This run uses the ASAP7 PDK with modified .lib files. The gates' delay, capacitance and power values were changed, so the results differ from those of the original ASAP7. The other PDK files (.lef, .gds, wire RC) are unchanged.

**config.mk**
```make
export PLATFORM = asap7
export DESIGN_NAME = uart_tx_fifo
export DESIGN_NICKNAME = d
export VERILOG_FILES = /design/src/rtl/uart_tx_fifo.sv
export SDC_FILE = /design/constraint.sdc
export NUM_CORES = 1
export LEC_CHECK = 0
export BUFFER_PORTS_ARGS = -buffer_cell BUFx4_ASAP7_75t_R
export CAP_MARGIN = 20
export CORE_MARGIN = 1
export CORE_UTILIZATION = 45
export CORNER = TC
export CTS_CLUSTER_SIZE = 16
export DETAILED_ROUTE_END_ITERATION = 16
export MAX_ROUTING_LAYER = M5
export PLACE_DENSITY_LB_ADDON = 0.25
export SLEW_MARGIN = 25
export SYNTH_ARGS = -nofsm -noshare
export SYNTH_HDL_FRONTEND = slang
export SYNTH_SLANG_ARGS = --single-unit
export TC_NLDM_LIB_FILES = /design/modified/asap7sc7p5t_AO_RVT_TT_nldm_211120.lib /design/modified/asap7sc7p5t_INVBUF_RVT_TT_nldm_220122.lib /design/modified/asap7sc7p5t_OA_RVT_TT_nldm_211120.lib /design/modified/asap7sc7p5t_SIMPLE_RVT_TT_nldm_211120.lib /design/modified/asap7sc7p5t_SEQ_RVT_TT_nldm_220123.lib
```
**constraint.sdc**
```tcl
# times in ps, capacitances in fF
create_clock -name clk -period 760 [get_ports clk]
set_clock_uncertainty 20 [all_clocks]
set_input_delay 152 -clock clk [delete_from_list [all_inputs] [get_ports clk]]
set_output_delay 152 -clock clk [all_outputs]
set_load 3 [all_outputs]
```
**src/rtl/uart_tx_fifo.sv**
```systemverilog
// uart_tx_fifo: 8N1 UART transmitter fed by a small circular-buffer FIFO.
// Queued bytes go out back to back: a new start bit follows a stop bit
// directly, with no idle gap, whenever the FIFO still holds data.
module uart_tx_fifo #(
    parameter int DIV_RATE   = 260,
    parameter int FIFO_DEPTH = 8,
    parameter int PTR_W      = 3
) (
    input  logic             clk,
    input  logic             reset,
    input  logic             tx_valid,
    input  logic [7:0]       tx_data,
    output logic             tx_ready,
    output logic             tx_busy,
    output logic             tx_end,
    output logic [PTR_W:0]   fifo_count,
    output logic             tx
);

    localparam int               DIV_W    = $clog2(DIV_RATE);
    localparam logic [DIV_W-1:0] DIV_LAST = DIV_W'(DIV_RATE - 1);
    localparam logic [PTR_W:0]   FULL_CNT = (PTR_W + 1)'(FIFO_DEPTH);

    typedef enum logic [1:0] {
        IDLE,
        START,
        DATA,
        STOP
    } state_e;

    // FIFO storage and bookkeeping
    logic [7:0]       mem_q [FIFO_DEPTH];
    logic [PTR_W-1:0] wr_ptr_q;
    logic [PTR_W-1:0] rd_ptr_q;
    logic [PTR_W:0]   count_q;
    logic             push;
    logic             pop;
    logic [7:0]       head;

    // Serializer state
    state_e           state_q,   state_d;
    logic [DIV_W-1:0] div_cnt_q, div_cnt_d;
    logic [2:0]       bit_cnt_q, bit_cnt_d;
    logic [7:0]       shift_q,   shift_d;
    logic             tx_q,      tx_d;
    logic             tx_end_q,  tx_end_d;
    logic             bit_done;

    assign tx_ready = (count_q != FULL_CNT);
    assign push     = tx_valid && tx_ready;
    assign head     = mem_q[rd_ptr_q];
    assign bit_done = (div_cnt_q == DIV_LAST);

    // Byte storage: written on every accepted push
    // NOTE: the data array carries no reset; pointers and count alone define which entries are valid.
    always_ff @(posedge clk) begin
        if (push) begin
            mem_q[wr_ptr_q] <= tx_data;
        end
    end

    // FIFO pointers and occupancy; pointers wrap naturally at the power-of-two depth
    // NOTE: sequential state uses non-blocking assignments so every register sees pre-edge values.
    always_ff @(posedge clk) begin
        if (reset) begin
            wr_ptr_q <= '0;
            rd_ptr_q <= '0;
            count_q  <= '0;
        end else begin
            if (push) begin
                wr_ptr_q <= wr_ptr_q + PTR_W'(1);
            end
            if (pop) begin
                rd_ptr_q <= rd_ptr_q + PTR_W'(1);
            end
            case ({push, pop})
                2'b10:   count_q <= count_q + (PTR_W + 1)'(1);
                2'b01:   count_q <= count_q - (PTR_W + 1)'(1);
                default: count_q <= count_q;
            endcase
        end
    end

    // Serializer next-state: bit timing, frame sequencing and FIFO pops
    // NOTE: every output of this block gets a default first, so no path can infer a latch.
    always_comb begin
        state_d   = state_q;
        div_cnt_d = div_cnt_q + DIV_W'(1);
        bit_cnt_d = bit_cnt_q;
        shift_d   = shift_q;
        tx_d      = tx_q;
        tx_end_d  = 1'b0;
        pop       = 1'b0;

        case (state_q)
            IDLE: begin
                div_cnt_d = '0;
                tx_d      = 1'b1;
                if (count_q != '0) begin
                    pop     = 1'b1;
                    shift_d = head;
                    tx_d    = 1'b0;
                    state_d = START;
                end
            end
            START: begin
                if (bit_done) begin
                    div_cnt_d = '0;
                    tx_d      = shift_q[0];
                    bit_cnt_d = '0;
                    state_d   = DATA;
                end
            end
            DATA: begin
                if (bit_done) begin
                    div_cnt_d = '0;
                    if (bit_cnt_q == 3'd7) begin
                        tx_d    = 1'b1;
                        state_d = STOP;
                    end else begin
                        shift_d   = shift_q >> 1;
                        tx_d      = shift_q[1];
                        bit_cnt_d = bit_cnt_q + 3'd1;
                    end
                end
            end
            STOP: begin
                if (bit_done) begin
                    div_cnt_d = '0;
                    tx_end_d  = 1'b1;
                    if (count_q != '0) begin
                        pop     = 1'b1;
                        shift_d = head;
                        tx_d    = 1'b0;
                        state_d = START;
                    end else begin
                        tx_d    = 1'b1;
                        state_d = IDLE;
                    end
                end
            end
            default: begin
                state_d = IDLE;
                tx_d    = 1'b1;
            end
        endcase
    end

    // Serializer registers; reset abandons any frame in flight and idles the line
    always_ff @(posedge clk) begin
        if (reset) begin
            state_q   <= IDLE;
            div_cnt_q <= '0;
            bit_cnt_q <= '0;
            shift_q   <= '0;
            tx_q      <= 1'b1;
            tx_end_q  <= 1'b0;
        end else begin
            state_q   <= state_d;
            div_cnt_q <= div_cnt_d;
            bit_cnt_q <= bit_cnt_d;
            shift_q   <= shift_d;
            tx_q      <= tx_d;
            tx_end_q  <= tx_end_d;
        end
    end

    assign tx         = tx_q;
    assign tx_end     = tx_end_q;
    assign fifo_count = count_q;
    assign tx_busy    = (state_q != IDLE) || (count_q != '0);

endmodule
```
**asap7_excerpts/config.mk**
```make
# Some lines of asap7/config.mk
# The design's config.mk overrides what is set with ?=.
export DONT_USE_CELLS          = *x1p*_ASAP7* *xp*_ASAP7*
export DONT_USE_CELLS          += SDF* ICG*
export IO_PLACER_H             ?= M4
export IO_PLACER_V             ?= M5
export MIN_ROUTING_LAYER       ?= M2
export MIN_CLK_ROUTING_LAYER   ?= M4
export MAX_ROUTING_LAYER       ?= M7
```
**asap7_excerpts/tech.lef**
```lef
# Some lines of asap7/lef/asap7_tech_1x_201209.lef
LAYER M1
  TYPE ROUTING ;
  DIRECTION VERTICAL ;
  PITCH 0.036 ;
  WIDTH 0.018 ;
END M1
LAYER M2
  TYPE ROUTING ;
  DIRECTION HORIZONTAL ;
  WIDTH 0.018 ;
  PITCH 0.045 0.036 ;
END M2
LAYER M3
  TYPE ROUTING ;
  DIRECTION VERTICAL ;
  PITCH 0.036 ;
  WIDTH 0.018 ;
END M3
LAYER M4
  TYPE ROUTING ;
  DIRECTION HORIZONTAL ;
  PITCH 0.048 ;
  WIDTH 0.024 ;
END M4
LAYER M5
  TYPE ROUTING ;
  DIRECTION VERTICAL ;
  PITCH 0.048 ;
  WIDTH 0.024 ;
END M5
LAYER M6
  TYPE ROUTING ;
  DIRECTION HORIZONTAL ;
  PITCH 0.064 ;
  WIDTH 0.032 ;
END M6
LAYER M7
  TYPE ROUTING ;
  DIRECTION VERTICAL ;
  PITCH 0.064 ;
  WIDTH 0.032 ;
  TYPE ROUTING ;
  DIRECTION VERTICAL ;
END M7
# Some lines of asap7/lef/asap7sc7p5t_28_R_1x_220121a.lef
SITE asap7sc7p5t
  CLASS CORE ;
  SIZE 0.054 BY 0.270 ;
END asap7sc7p5t
```
**asap7_excerpts/setRC.tcl**
```tcl
# Some lines of asap7/setRC.tcl
# kohm/um and fF/um, for estimates until the routed wires are extracted.
set_layer_rc -layer M2 -resistance 4.62311E-02 -capacitance 1.84542E-01
set_layer_rc -layer M3 -resistance 3.63251E-02 -capacitance 1.53955E-01
set_layer_rc -layer M4 -resistance 2.03083E-02 -capacitance 1.89434E-01
set_layer_rc -layer M5 -resistance 1.93005E-02 -capacitance 1.71593E-01
set_layer_rc -layer M6 -resistance 1.18619E-02 -capacitance 1.76146E-01
set_layer_rc -layer M7 -resistance 1.25311E-02 -capacitance 1.47030E-01
set_wire_rc -signal -resistance 3.23151E-02 -capacitance 1.73323E-01
set_wire_rc -clock -resistance 5.13971E-02 -capacitance 1.44549E-01
```
**asap7_excerpts/modified/cells.lib**
```liberty
/* modified .lib (not the original values) */
/* Excerpt of the modified library that the flow read. It holds, for a selection of cell families,
   the type with the most instances after synthesis. Some cells of the worst setup path after
   synthesis are included. Delay tables are given for some arcs of that path, cut to the rows and
   columns near its slews and loads. Where several tables fit an arc's edges, the slowest sets its
   delay; tables that set no delay on this path are left out. Further tables are examples, with
   their first few index points only. Units and nominal conditions, the same in each file, are given
   once. Other cells, attributes and tables are omitted. */
/* /design/modified/asap7sc7p5t_AO_RVT_TT_nldm_211120.lib (modified) */
library (asap7sc7p5t_AO_RVT_TT_nldm_211120) {
  delay_model : table_lookup;
  capacitive_load_unit (1,ff);
  leakage_power_unit : "1pW";
  time_unit : "1ps";
  voltage_unit : "1V";
  nom_voltage : 0.7;
  lu_table_template (delay_template_7x7_x1) {
    variable_1 : input_net_transition;
    variable_2 : total_output_net_capacitance;
  }
  power_lut_template (power_template_7x7_x1) {
    variable_1 : input_transition_time;
    variable_2 : total_output_net_capacitance;
  }
  cell (AO21x1_ASAP7_75t_R) {
    area : 0.08748;
    leakage_power () {
      value : 148.026;
    }
    pin (Y) {
      direction : output;
      function : "(A1 * A2) + (B)";
      max_capacitance : 46.08;
      internal_power () {
        related_pin : "B";
        when : "(!A1 * !A2)";
        rise_power (power_template_7x7_x1) {
          index_1 ("5, 10");
          index_2 ("0.72, 1.44");
          values ( \
            "0.0909648, 0.0946134", \
            "0.0872208, 0.0906633" \
          );
        }
      }
    }
    pin (A1) {
      direction : input;
      capacitance : 0.578266;
      rise_capacitance : 0.578266;
      fall_capacitance : 0.569378;
    }
    pin (A2) {
      direction : input;
      capacitance : 0.592821;
      rise_capacitance : 0.592821;
      fall_capacitance : 0.592394;
    }
    pin (B) {
      direction : input;
      capacitance : 0.593566;
      rise_capacitance : 0.58709;
      fall_capacitance : 0.593566;
    }
  }
  cell (AOI21x1_ASAP7_75t_R) {
    area : 0.11664;
    pin (Y) {
      direction : output;
      function : "(!A1 * !B) + (!A2 * !B)";
      max_capacitance : 23.04;
      timing () {
        related_pin : "A2";
        timing_sense : negative_unate;
        timing_type : combinational;
        cell_rise (delay_template_7x7_x1) {
          index_1 ("20, 40, 80");
          index_2 ("0.36, 0.72");
          values ( \
            "13.2172, 14.9633", \
            "16.6148, 18.737", \
            "21.2472, 24.0855" \
          );
        }
      }
    }
    pin (A1) {
      direction : input;
      capacitance : 1.15702;
      rise_capacitance : 1.14278;
      fall_capacitance : 1.15702;
    }
    pin (A2) {
      direction : input;
      capacitance : 1.00182;
      rise_capacitance : 1.00182;
      fall_capacitance : 1.00096;
    }
    pin (B) {
      direction : input;
      capacitance : 1.17974;
      rise_capacitance : 1.17974;
      fall_capacitance : 1.1777;
    }
  }
}
/* /design/modified/asap7sc7p5t_INVBUF_RVT_TT_nldm_220122.lib (modified) */
library (asap7sc7p5t_INVBUF_RVT_TT_nldm_211120) {
  lu_table_template (delay_template_7x7_x1) {
    variable_1 : input_net_transition;
    variable_2 : total_output_net_capacitance;
  }
  cell (BUFx2_ASAP7_75t_R) {
    area : 0.0729;
    leakage_power () {
      value : 223.739;
    }
    pin (Y) {
      direction : output;
      function : "A";
      max_capacitance : 92.16;
      timing () {
        related_pin : "A";
        timing_sense : positive_unate;
        timing_type : combinational;
        cell_rise (delay_template_7x7_x1) {
          index_1 ("5, 10");
          index_2 ("1.44, 2.88");
          values ( \
            "20.3955, 24.3887", \
            "22.5365, 26.4457" \
          );
        }
      }
    }
    pin (A) {
      direction : input;
      capacitance : 0.534279;
      rise_capacitance : 0.534279;
      fall_capacitance : 0.53423;
    }
  }
  cell (INVx1_ASAP7_75t_R) {
    area : 0.04374;
    leakage_power () {
      value : 68.0412;
    }
    pin (Y) {
      direction : output;
      function : "!A";
      max_capacitance : 46.08;
      timing () {
        related_pin : "A";
        timing_sense : negative_unate;
        timing_type : combinational;
        cell_rise (delay_template_7x7_x1) {
          index_1 ("5, 10");
          index_2 ("0.72, 1.44");
          values ( \
            "8.21951, 11.7111", \
            "10.3522, 13.8229" \
          );
        }
      }
    }
    pin (A) {
      direction : input;
      capacitance : 0.576533;
      rise_capacitance : 0.576533;
      fall_capacitance : 0.576272;
    }
  }
}
/* /design/modified/asap7sc7p5t_OA_RVT_TT_nldm_211120.lib (modified) */
library (asap7sc7p5t_OA_RVT_TT_nldm_211120) {
  lu_table_template (delay_template_7x7_x1) {
    variable_1 : input_net_transition;
    variable_2 : total_output_net_capacitance;
  }
  cell (OA21x2_ASAP7_75t_R) {
    area : 0.10206;
    leakage_power () {
      value : 304.076;
    }
    pin (Y) {
      direction : output;
      function : "(A1 * B) + (A2 * B)";
      max_capacitance : 92.16;
    }
    pin (A1) {
      direction : input;
      capacitance : 0.626793;
      rise_capacitance : 0.618274;
      fall_capacitance : 0.626793;
    }
    pin (A2) {
      direction : input;
      capacitance : 0.660927;
      rise_capacitance : 0.659834;
      fall_capacitance : 0.660927;
    }
    pin (B) {
      direction : input;
      capacitance : 0.647099;
      rise_capacitance : 0.647099;
      fall_capacitance : 0.638575;
    }
  }
  cell (OAI21x1_ASAP7_75t_R) {
    area : 0.11664;
    pin (Y) {
      direction : output;
      function : "(!A1 * !A2) + (!B)";
      max_capacitance : 46.08;
      timing () {
        related_pin : "A2";
        timing_sense : negative_unate;
        timing_type : combinational;
        cell_rise (delay_template_7x7_x1) {
          index_1 ("20, 40");
          index_2 ("5.76, 11.52, 23.04");
          values ( \
            "30.9857, 51.2372, 91.8663", \
            "35.8493, 56.2684, 96.8267" \
          );
        }
      }
    }
    pin (A1) {
      direction : input;
      capacitance : 1.25701;
      rise_capacitance : 1.25701;
      fall_capacitance : 1.23967;
    }
    pin (A2) {
      direction : input;
      capacitance : 1.07632;
      rise_capacitance : 1.07632;
      fall_capacitance : 1.07624;
    }
    pin (B) {
      direction : input;
      capacitance : 1.41328;
      rise_capacitance : 1.41086;
      fall_capacitance : 1.41328;
    }
  }
}
/* /design/modified/asap7sc7p5t_SIMPLE_RVT_TT_nldm_211120.lib (modified) */
library (asap7sc7p5t_SIMPLE_RVT_TT_nldm_211120) {
  lu_table_template (delay_template_7x7_x1) {
    variable_1 : input_net_transition;
    variable_2 : total_output_net_capacitance;
  }
  power_lut_template (power_template_7x7_x1) {
    variable_1 : input_transition_time;
    variable_2 : total_output_net_capacitance;
  }
  cell (AND2x2_ASAP7_75t_R) {
    area : 0.08748;
    leakage_power () {
      value : 175.25;
    }
    pin (Y) {
      direction : output;
      function : "(A * B)";
      max_capacitance : 92.16;
      timing () {
        related_pin : "A";
        timing_sense : positive_unate;
        timing_type : combinational;
        cell_rise (delay_template_7x7_x1) {
          index_1 ("40, 80");
          index_2 ("1.44, 2.88");
          values ( \
            "30.7898, 34.9637", \
            "37.0672, 41.4198" \
          );
        }
      }
    }
    pin (A) {
      direction : input;
      capacitance : 0.468826;
      rise_capacitance : 0.468826;
      fall_capacitance : 0.456;
    }
    pin (B) {
      direction : input;
      capacitance : 0.510532;
      rise_capacitance : 0.510244;
      fall_capacitance : 0.510532;
    }
  }
  cell (FAx1_ASAP7_75t_R) {
    area : 0.20412;
    leakage_power () {
      value : 343.746;
    }
    pin (CON) {
      direction : output;
      function : "(!A * !B) + (!A * !CI) + (!B * !CI)";
      max_capacitance : 46.08;
      timing () {
        related_pin : "CI";
        timing_sense : negative_unate;
        timing_type : combinational;
        when : "(A * !B)";
        cell_fall (delay_template_7x7_x1) {
          index_1 ("10, 20, 40");
          index_2 ("1.44, 2.88, 5.76");
          values ( \
            "22.8773, 32.4491, 51.4292", \
            "26.447, 36.1267, 54.9951", \
            "33.8339, 43.5067, 62.6028" \
          );
        }
      }
    }
    pin (SN) {
      direction : output;
      function : "(A * B * !CI) + (A * !B * CI) + (!A * B * CI) + (!A * !B * !CI)";
      max_capacitance : 46.08;
    }
    pin (A) {
      direction : input;
      capacitance : 1.71734;
      rise_capacitance : 1.71389;
      fall_capacitance : 1.71734;
    }
    pin (B) {
      direction : input;
      capacitance : 1.87691;
      rise_capacitance : 1.87611;
      fall_capacitance : 1.87691;
    }
    pin (CI) {
      direction : input;
      capacitance : 1.40479;
      rise_capacitance : 1.40276;
      fall_capacitance : 1.40479;
    }
  }
  cell (NAND2x1_ASAP7_75t_R) {
    area : 0.08748;
    leakage_power () {
      value : 91.2355;
    }
    pin (Y) {
      direction : output;
      function : "(!A) + (!B)";
      max_capacitance : 46.08;
      timing () {
        related_pin : "A";
        timing_sense : negative_unate;
        timing_type : combinational;
        cell_rise (delay_template_7x7_x1) {
          index_1 ("5, 10");
          index_2 ("0.72, 1.44, 2.88");
          values ( \
            "8.61299, 11.0733, 15.8719", \
            "10.0368, 12.5778, 17.3604" \
          );
        }
      }
    }
    pin (A) {
      direction : input;
      capacitance : 1.14861;
      rise_capacitance : 1.14861;
      fall_capacitance : 1.10661;
    }
    pin (B) {
      direction : input;
      capacitance : 1.14878;
      rise_capacitance : 1.14706;
      fall_capacitance : 1.14878;
    }
  }
  cell (NOR2x1_ASAP7_75t_R) {
    area : 0.08748;
    leakage_power () {
      value : 122.274;
    }
    pin (Y) {
      direction : output;
      function : "(!A * !B)";
      max_capacitance : 46.08;
      timing () {
        related_pin : "A";
        timing_sense : negative_unate;
        timing_type : combinational;
        cell_rise (delay_template_7x7_x1) {
          index_1 ("5, 10");
          index_2 ("0.72, 1.44");
          values ( \
            "9.30614, 12.1194", \
            "10.8138, 13.6492" \
          );
        }
      }
      internal_power () {
        related_pin : "B";
        rise_power (power_template_7x7_x1) {
          index_1 ("5, 10, 20");
          index_2 ("0.72, 1.44, 2.88");
          values ( \
            "0.214396, 0.218598, 0.221617", \
            "0.207599, 0.214064, 0.215858", \
            "0.202932, 0.206377, 0.210205" \
          );
        }
      }
    }
    pin (A) {
      direction : input;
      capacitance : 0.89121;
      rise_capacitance : 0.857731;
      fall_capacitance : 0.89121;
    }
    pin (B) {
      direction : input;
      capacitance : 0.90529;
      rise_capacitance : 0.90529;
      fall_capacitance : 0.903092;
    }
  }
  cell (OR2x2_ASAP7_75t_R) {
    area : 0.08748;
    leakage_power () {
      value : 147.182;
    }
    pin (Y) {
      direction : output;
      function : "(A) + (B)";
      max_capacitance : 92.16;
    }
    pin (A) {
      direction : input;
      capacitance : 0.582725;
      rise_capacitance : 0.569777;
      fall_capacitance : 0.582725;
    }
    pin (B) {
      direction : input;
      capacitance : 0.598879;
      rise_capacitance : 0.598879;
      fall_capacitance : 0.597493;
    }
  }
  cell (OR4x1_ASAP7_75t_R) {
    area : 0.10206;
    pin (Y) {
      direction : output;
      function : "(A) + (B) + (C) + (D)";
      max_capacitance : 46.08;
      timing () {
        related_pin : "C";
        timing_sense : positive_unate;
        timing_type : combinational;
        cell_fall (delay_template_7x7_x1) {
          index_1 ("40, 80");
          index_2 ("0.72, 1.44");
          values ( \
            "65.211, 71.4017", \
            "74.3351, 80.8023" \
          );
        }
      }
    }
    pin (A) {
      direction : input;
      capacitance : 0.685601;
      rise_capacitance : 0.685601;
      fall_capacitance : 0.681373;
    }
    pin (B) {
      direction : input;
      capacitance : 0.634633;
      rise_capacitance : 0.622235;
      fall_capacitance : 0.634633;
    }
    pin (C) {
      direction : input;
      capacitance : 0.629944;
      rise_capacitance : 0.617583;
      fall_capacitance : 0.629944;
    }
    pin (D) {
      direction : input;
      capacitance : 0.652317;
      rise_capacitance : 0.638011;
      fall_capacitance : 0.652317;
    }
  }
  cell (XNOR2x2_ASAP7_75t_R) {
    area : 0.16038;
    leakage_power () {
      value : 236.537;
    }
    pin (Y) {
      direction : output;
      function : "(A * B) + (!A * !B)";
      max_capacitance : 92.16;
      timing () {
        related_pin : "A";
        timing_sense : positive_unate;
        timing_type : combinational;
        when : "B";
        cell_rise (delay_template_7x7_x1) {
          index_1 ("5, 10");
          index_2 ("1.44, 2.88, 5.76");
          values ( \
            "26.1426, 30.5545, 38.1312", \
            "27.521, 31.9323, 39.5105" \
          );
        }
      }
    }
    pin (A) {
      direction : input;
      capacitance : 1.14773;
      rise_capacitance : 1.1427;
      fall_capacitance : 1.14773;
    }
    pin (B) {
      direction : input;
      capacitance : 1.10961;
      rise_capacitance : 1.10961;
      fall_capacitance : 0.986209;
    }
  }
}
/* /design/modified/asap7sc7p5t_SEQ_RVT_TT_nldm_220123.lib (modified) */
library (asap7sc7p5t_SEQ_RVT_TT_nldm_220123) {
  lu_table_template (delay_template_7x7) {
    variable_1 : input_net_transition;
    variable_2 : total_output_net_capacitance;
  }
  power_lut_template (passive_power_template_7x1) {
    variable_1 : input_transition_time;
  }
  cell (DFFHQNx1_ASAP7_75t_R) {
    area : 0.2916;
    leakage_power () {
      value : 291.766;
    }
    pin (QN) {
      direction : output;
      function : "IQN";
      max_capacitance : 46.08;
      timing () {
        related_pin : "CLK";
        timing_sense : non_unate;
        timing_type : rising_edge;
        cell_fall (delay_template_7x7) {
          index_1 ("5, 10");
          index_2 ("1.44, 2.88, 5.76, 11.52");
          values ( \
            "73.9185, 86.0596, 104.202, 134.324", \
            "76.4551, 88.5973, 106.74, 136.855" \
          );
        }
      }
    }
    pin (CLK) {
      direction : input;
      capacitance : 0.474736;
      rise_capacitance : 0.474467;
      fall_capacitance : 0.474736;
      internal_power () {
        when : "(!D * !QN)";
        fall_power (passive_power_template_7x1) {
          index_1 ("5, 10");
          values ( \
            "0.550884, 0.547589" \
          );
        }
      }
    }
    pin (D) {
      direction : input;
      capacitance : 0.558822;
      rise_capacitance : 0.558822;
      fall_capacitance : 0.555706;
    }
    ff (IQN,IQNN) {
      clocked_on : "CLK";
      next_state : "!D";
    }
  }
}
```
(results with the modified .lib)
# == Cells and area after synthesis, for the excerpt's cell types ==
# synth_cells_by_type
cell_type,count,area_um2
DFFHQNx1,101,29.452
AO21x1,64,5.599
NOR2x1,63,5.511
NAND2x1,54,4.724
BUFx2,32,2.333
INVx1,23,1.006
AND2x2,22,1.925
OA21x2,20,2.041
OR2x2,20,1.750
OAI21x1,13,1.516
XNOR2x2,6,0.962
AOI21x1,6,0.700
OR4x1,6,0.612
FAx1,1,0.204
types not in the excerpt (15),85,9.696
all cells,516,68.030

# == Slew, load and delay along the worst setup path after synthesis ==
# No wires, ideal clock.
# synth_launch
kind,register to register
launch_clk_at_ps,0.0
# synth_arcs
cell_type,pins,edge_in_out,in_slew_ps,output_load_fF,arc_delay_ps,t_out_ps
DFFHQNx1,CLK->QN,rise->fall,0.0,4.38,93.0,93.0
OR4x1,C->Y,fall->fall,64.9,0.65,70.3,163.3
OR4x1,D->Y,fall->fall,21.8,1.08,63.7,226.9
OAI21x1,A2->Y,fall->rise,25.5,7.75,39.3,266.3
AND2x2,A->Y,rise->rise,67.2,1.40,34.9,301.2
FAx1,CI->CON,rise->fall,15.1,2.18,29.6,330.8
OR3x1,A->Y,fall->fall,57.6,1.52,65.0,395.9
AOI21x1,A2->Y,fall->rise,28.0,0.66,16.2,412.0
OA21x2,A2->Y,rise->rise,24.7,0.56,21.9,433.9
# synth_capture
arrival_time_ps,433.9
required_time_ps,715.4
slack_ps,281.5

(results with the modified .lib)
==> Implementation_results.wiki <==
{| class="wikitable"
! Metric !! Value
|-
| Run status || complete, no violations
|-
| Htree depth || 3
|-
| Ys async rst share || 0%
|-
| Fin Hold WS || 60.2 ps
|-
| Fraction of final layout cells sized beyond drive strength 1 || 23.8%
|-
| Top Ports || 19
|-
| Top post-synthesis cells by count || DFFHQNx1_ASAP7_75t_R, AO21x1_ASAP7_75t_R, NOR2x1_ASAP7_75t_R
|-
| CP max-delay cell || DFFHQNx1_ASAP7_75t_R
|-
| Worst supply voltage drop on vdd || 0.00228 V
|-
| Library cell occupying the most area in the post-synthesis netlist || DFFHQNx1_ASAP7_75t_R
|-
| Synthesized net count || 528
|-
| Via-to-Cell Ratio || 6.97
|-
| Power consumption || 0.595 mW
|-
| Critical path cell sequence || OR4x1 -> OR4x1 -> OAI21x1 -> AND2x2 -> FAx1 -> OR3x1 -> AOI21x1 -> OA21x2
|-
| Aggregate routed wire length || 1180 µm
|-
| CP endpoint || fifo_count[2]$_SDFFE_PP0P_
|-
| Worst Tran Pin Value || 185 ps
|-
| Drt first-iter violations || 81
|-
| Critical path endpoint category || flop
|-
| Sequential area share after synthesis || 43.3%
|-
| Data required time at the worst endpoint || 805 ps
|-
| Resized Gates After CTS || 0
|-
| Die X-Extent || 14.3 µm
|-
| Clock Sinks || 101
|-
| Global-route wire length before repair || 1910 µm
|-
| Number of global-route vias before repair || 3885
|-
| Clock latency on the worst-skew pair || 82 ps
|-
| RSZ-0062 raised after global routing || no
|-
| Clock root cell || BUFx4_ASAP7_75t_R
|-
| Number of placed cells counting well taps || 593
|-
| Highest attainable clock frequency || 1.89 GHz
|-
| Area of the core || 149 µm²
|-
| Max Root-Sink Buffers || 2
|-
| Endpoint of the worst register-to-register path || fifo_count[2]$_SDFFE_PP0P_
|-
| Proportion of netlist area held by the largest area contributor || 43.3%
|-
| Max-slew violations || 0
|-
| Worst-case headroom to the max-slew limit || 42.3%
|-
| Category of cells accounting for the largest share of critical-path delay || simple AND/OR/NAND/NOR gates
|-
| Routed vias || 4257
|-
| Peak per-stage delay on the critical path || 134 ps
|-
| Setup_tns || 0 ps
|-
| Share of the clock period used by the worst path after layout || 69.6%
|-
| Final worst path period need || 529 ps
|-
| Non-Filler Instances || 611
|-
| Final hold vios || 0
|-
| Critical path start-end classification || reg -> reg
|-
| Number of flip-flops and latches in the synthesized netlist || 101
|-
| Total of endpoints with negative setup slack in the final report || 0
|-
| Power density over cell area || 8200 nW/µm²
|-
| Die area || 204 µm²
|-
| Count of buffers inserted at the top-level ports || 18
|-
| Clock tree from TritonCTS || built
|-
| Fin nets || 528
|-
| Clock buffer count from CTS || 9
|-
| Count of hold buffers inserted by post-cts repair || 0
|-
| Sum of buffers and inverters on the critical path || 0
|-
| First-pass detailed-route iteration total || 4
|-
| Average cell area after synthesis || 0.132 µm²
|-
| Residual antenna-violating net count after detailed routing || 0
|-
| Clock-pin slew reported for the worst setup and hold paths after clock tree synthesis || 35 ps
|-
| Global-route usage over all layers || 9.43%
|-
| Area of the mapped netlist || 68.0 µm²
|-
| Routability congestion estimate from global placement || 0.567
|-
| Count of warnings emitted by yosys || 1
|-
| Startpoint of the lowest-slack register-to-register path || state_q[0]$_SDFFE_PP0P_
|-
| Count of mapped cells out of synthesis || 516
|-
| Initial Util || 45.7%
|-
| Total placed instance area || 70.2 µm²
|-
| Max-cap violations || 0
|-
| Routed length per instance || 1.94 µm
|-
| Area added between synthesis and finish || 6.58%
|-
| Cell Rows || 45
|-
| Number of distinct library cells after synthesis || 29
|-
| Die Height || 14.3 µm
|-
| Antenna diode instance count || 0
|-
| Total congestion overflow || 0
|-
| Post-detail-place hpwl || 773 µm
|-
| Worst R2R Path Depth || 8
|-
| Startpoint Class || flop
|-
| Post-Layout Inst Area || 72.5 µm²
|-
| CP startpoint || state_q[0]$_SDFFE_PP0P_
|-
| Post-CTS setup-driven buffer insertion count || 0
|-
| Depth of the critical timing path with buffers and inverters included || 8
|-
| Most area-consuming cells after synthesis || DFFHQNx1_ASAP7_75t_R, AO21x1_ASAP7_75t_R, NOR2x1_ASAP7_75t_R
|-
| Worst hold-check path type || reg -> reg
|-
| Data arrival time of the critical path || 574 ps
|-
| Drc violations || 0
|-
| Lkg Pwr || 79.0 nW
|-
| Dominant register cell in the synthesized netlist || DFFHQNx1_ASAP7_75t_R
|-
| Largest net degree at the start of global routing || 34
|-
| Biggest fanout along the worst timing path || 11
|-
| Top-count cell post-synth || DFFHQNx1_ASAP7_75t_R
|-
| CP dominant cell by count || OR4x1_ASAP7_75t_R
|-
| Register-to-Register Setup Slack || 231 ps
|}
[cell families after synthesis]
group	synth area share, %
adder cells (fa/ha/maj)	0.300
flip-flops	43.3
XOR/XNOR	1.91
AND/OR/NAND/NOR	28.3
buffers and inverters	5.12
AO/OA/AOI/OAI	21.1
[placed cells by master (no fill, tap or decap), types with 9 or more instances in the layout]
master,count
BUFx4_ASAP7_75t_R,27
AND4x1_ASAP7_75t_R,9
AND3x1_ASAP7_75t_R,16
OA211x2_ASAP7_75t_R,11
OR2x2_ASAP7_75t_R,20
OAI21x1_ASAP7_75t_R,13
AND2x2_ASAP7_75t_R,22
INVx1_ASAP7_75t_R,22
DFFHQNx1_ASAP7_75t_R,100
OA21x2_ASAP7_75t_R,20
OR3x1_ASAP7_75t_R,15
AO32x1_ASAP7_75t_R,15
NAND2x1_ASAP7_75t_R,54
NOR2x1_ASAP7_75t_R,63
AO21x1_ASAP7_75t_R,64
[worst min-delay path: stages, from the launching register on]
cell                  delay (ps)
DFFHQNx1_ASAP7_75t_R          85
NAND2x1_ASAP7_75t_R           10
OA21x2_ASAP7_75t_R            14
[registers in the layout, indices dropped and copies added (netlist names), named ones only]
register    count
div_cnt_q       9
tx_end          1
state_q         2
bit_cnt_q       3
tx              1
mem_q          64
shift_q         8
wr_ptr_q        3
fifo_count      4
rd_ptr_q        3
[per-layer routing]
layer | global-route usage [%] | routed length [µm]
M6 | - | 0
M2 | 16.4 | 492
M5 | 2.05 | 23
M3 | 14.5 | 580
M7 | - | 0
M4 | 2.37 | 86
[metrics by stage]
step                      setup WS (ps)  util [%]
after floorplan                     281         -
after global placement              238      47.1
after detailed placement            232      47.1
after CTS                           231      48.6
after global routing                213      48.7
final                               231      48.7
[where the power goes]
part	total (mW)	switching, mW	internal (mW)
Sequential	0.249	0.0344	0.215
Combinational	0.224	0.0933	0.131
Clock	0.121	0.0534	0.0677
[area by class of cell]
cell class / count / area [µm²]
Tap cell: 90 / 2.62
Multi-Input combinational cell: 359 / 35.1
Clock inverter: 3 / 0.496
Sequential cell: 101 / 29.5
Timing Repair Buffer: 22 / 2.19
Clock buffer: 13 / 1.62
Inverter: 23 / 1.02
Fill cell: 722 / 76.4
[worst min path at each step]
stage          cells after the start  slack (ps)                     to                   from
3_5_place_dp                       2          63  mem_q[7][7]$_DFFE_PP_  mem_q[7][7]$_DFFE_PP_
2_1_floorplan                      2          61  mem_q[3][7]$_DFFE_PP_  mem_q[3][7]$_DFFE_PP_
6_report                           2          60  mem_q[3][1]$_DFFE_PP_  mem_q[3][1]$_DFFE_PP_
4_1_cts                            2          61  mem_q[7][7]$_DFFE_PP_  mem_q[7][7]$_DFFE_PP_
3_3_place_gp                       2          63  mem_q[3][2]$_DFFE_PP_  mem_q[3][2]$_DFFE_PP_
5_1_grt                            2          63  mem_q[3][3]$_DFFE_PP_  mem_q[3][3]$_DFFE_PP_
No activity file was read; power rests on OpenSTA's default activity.
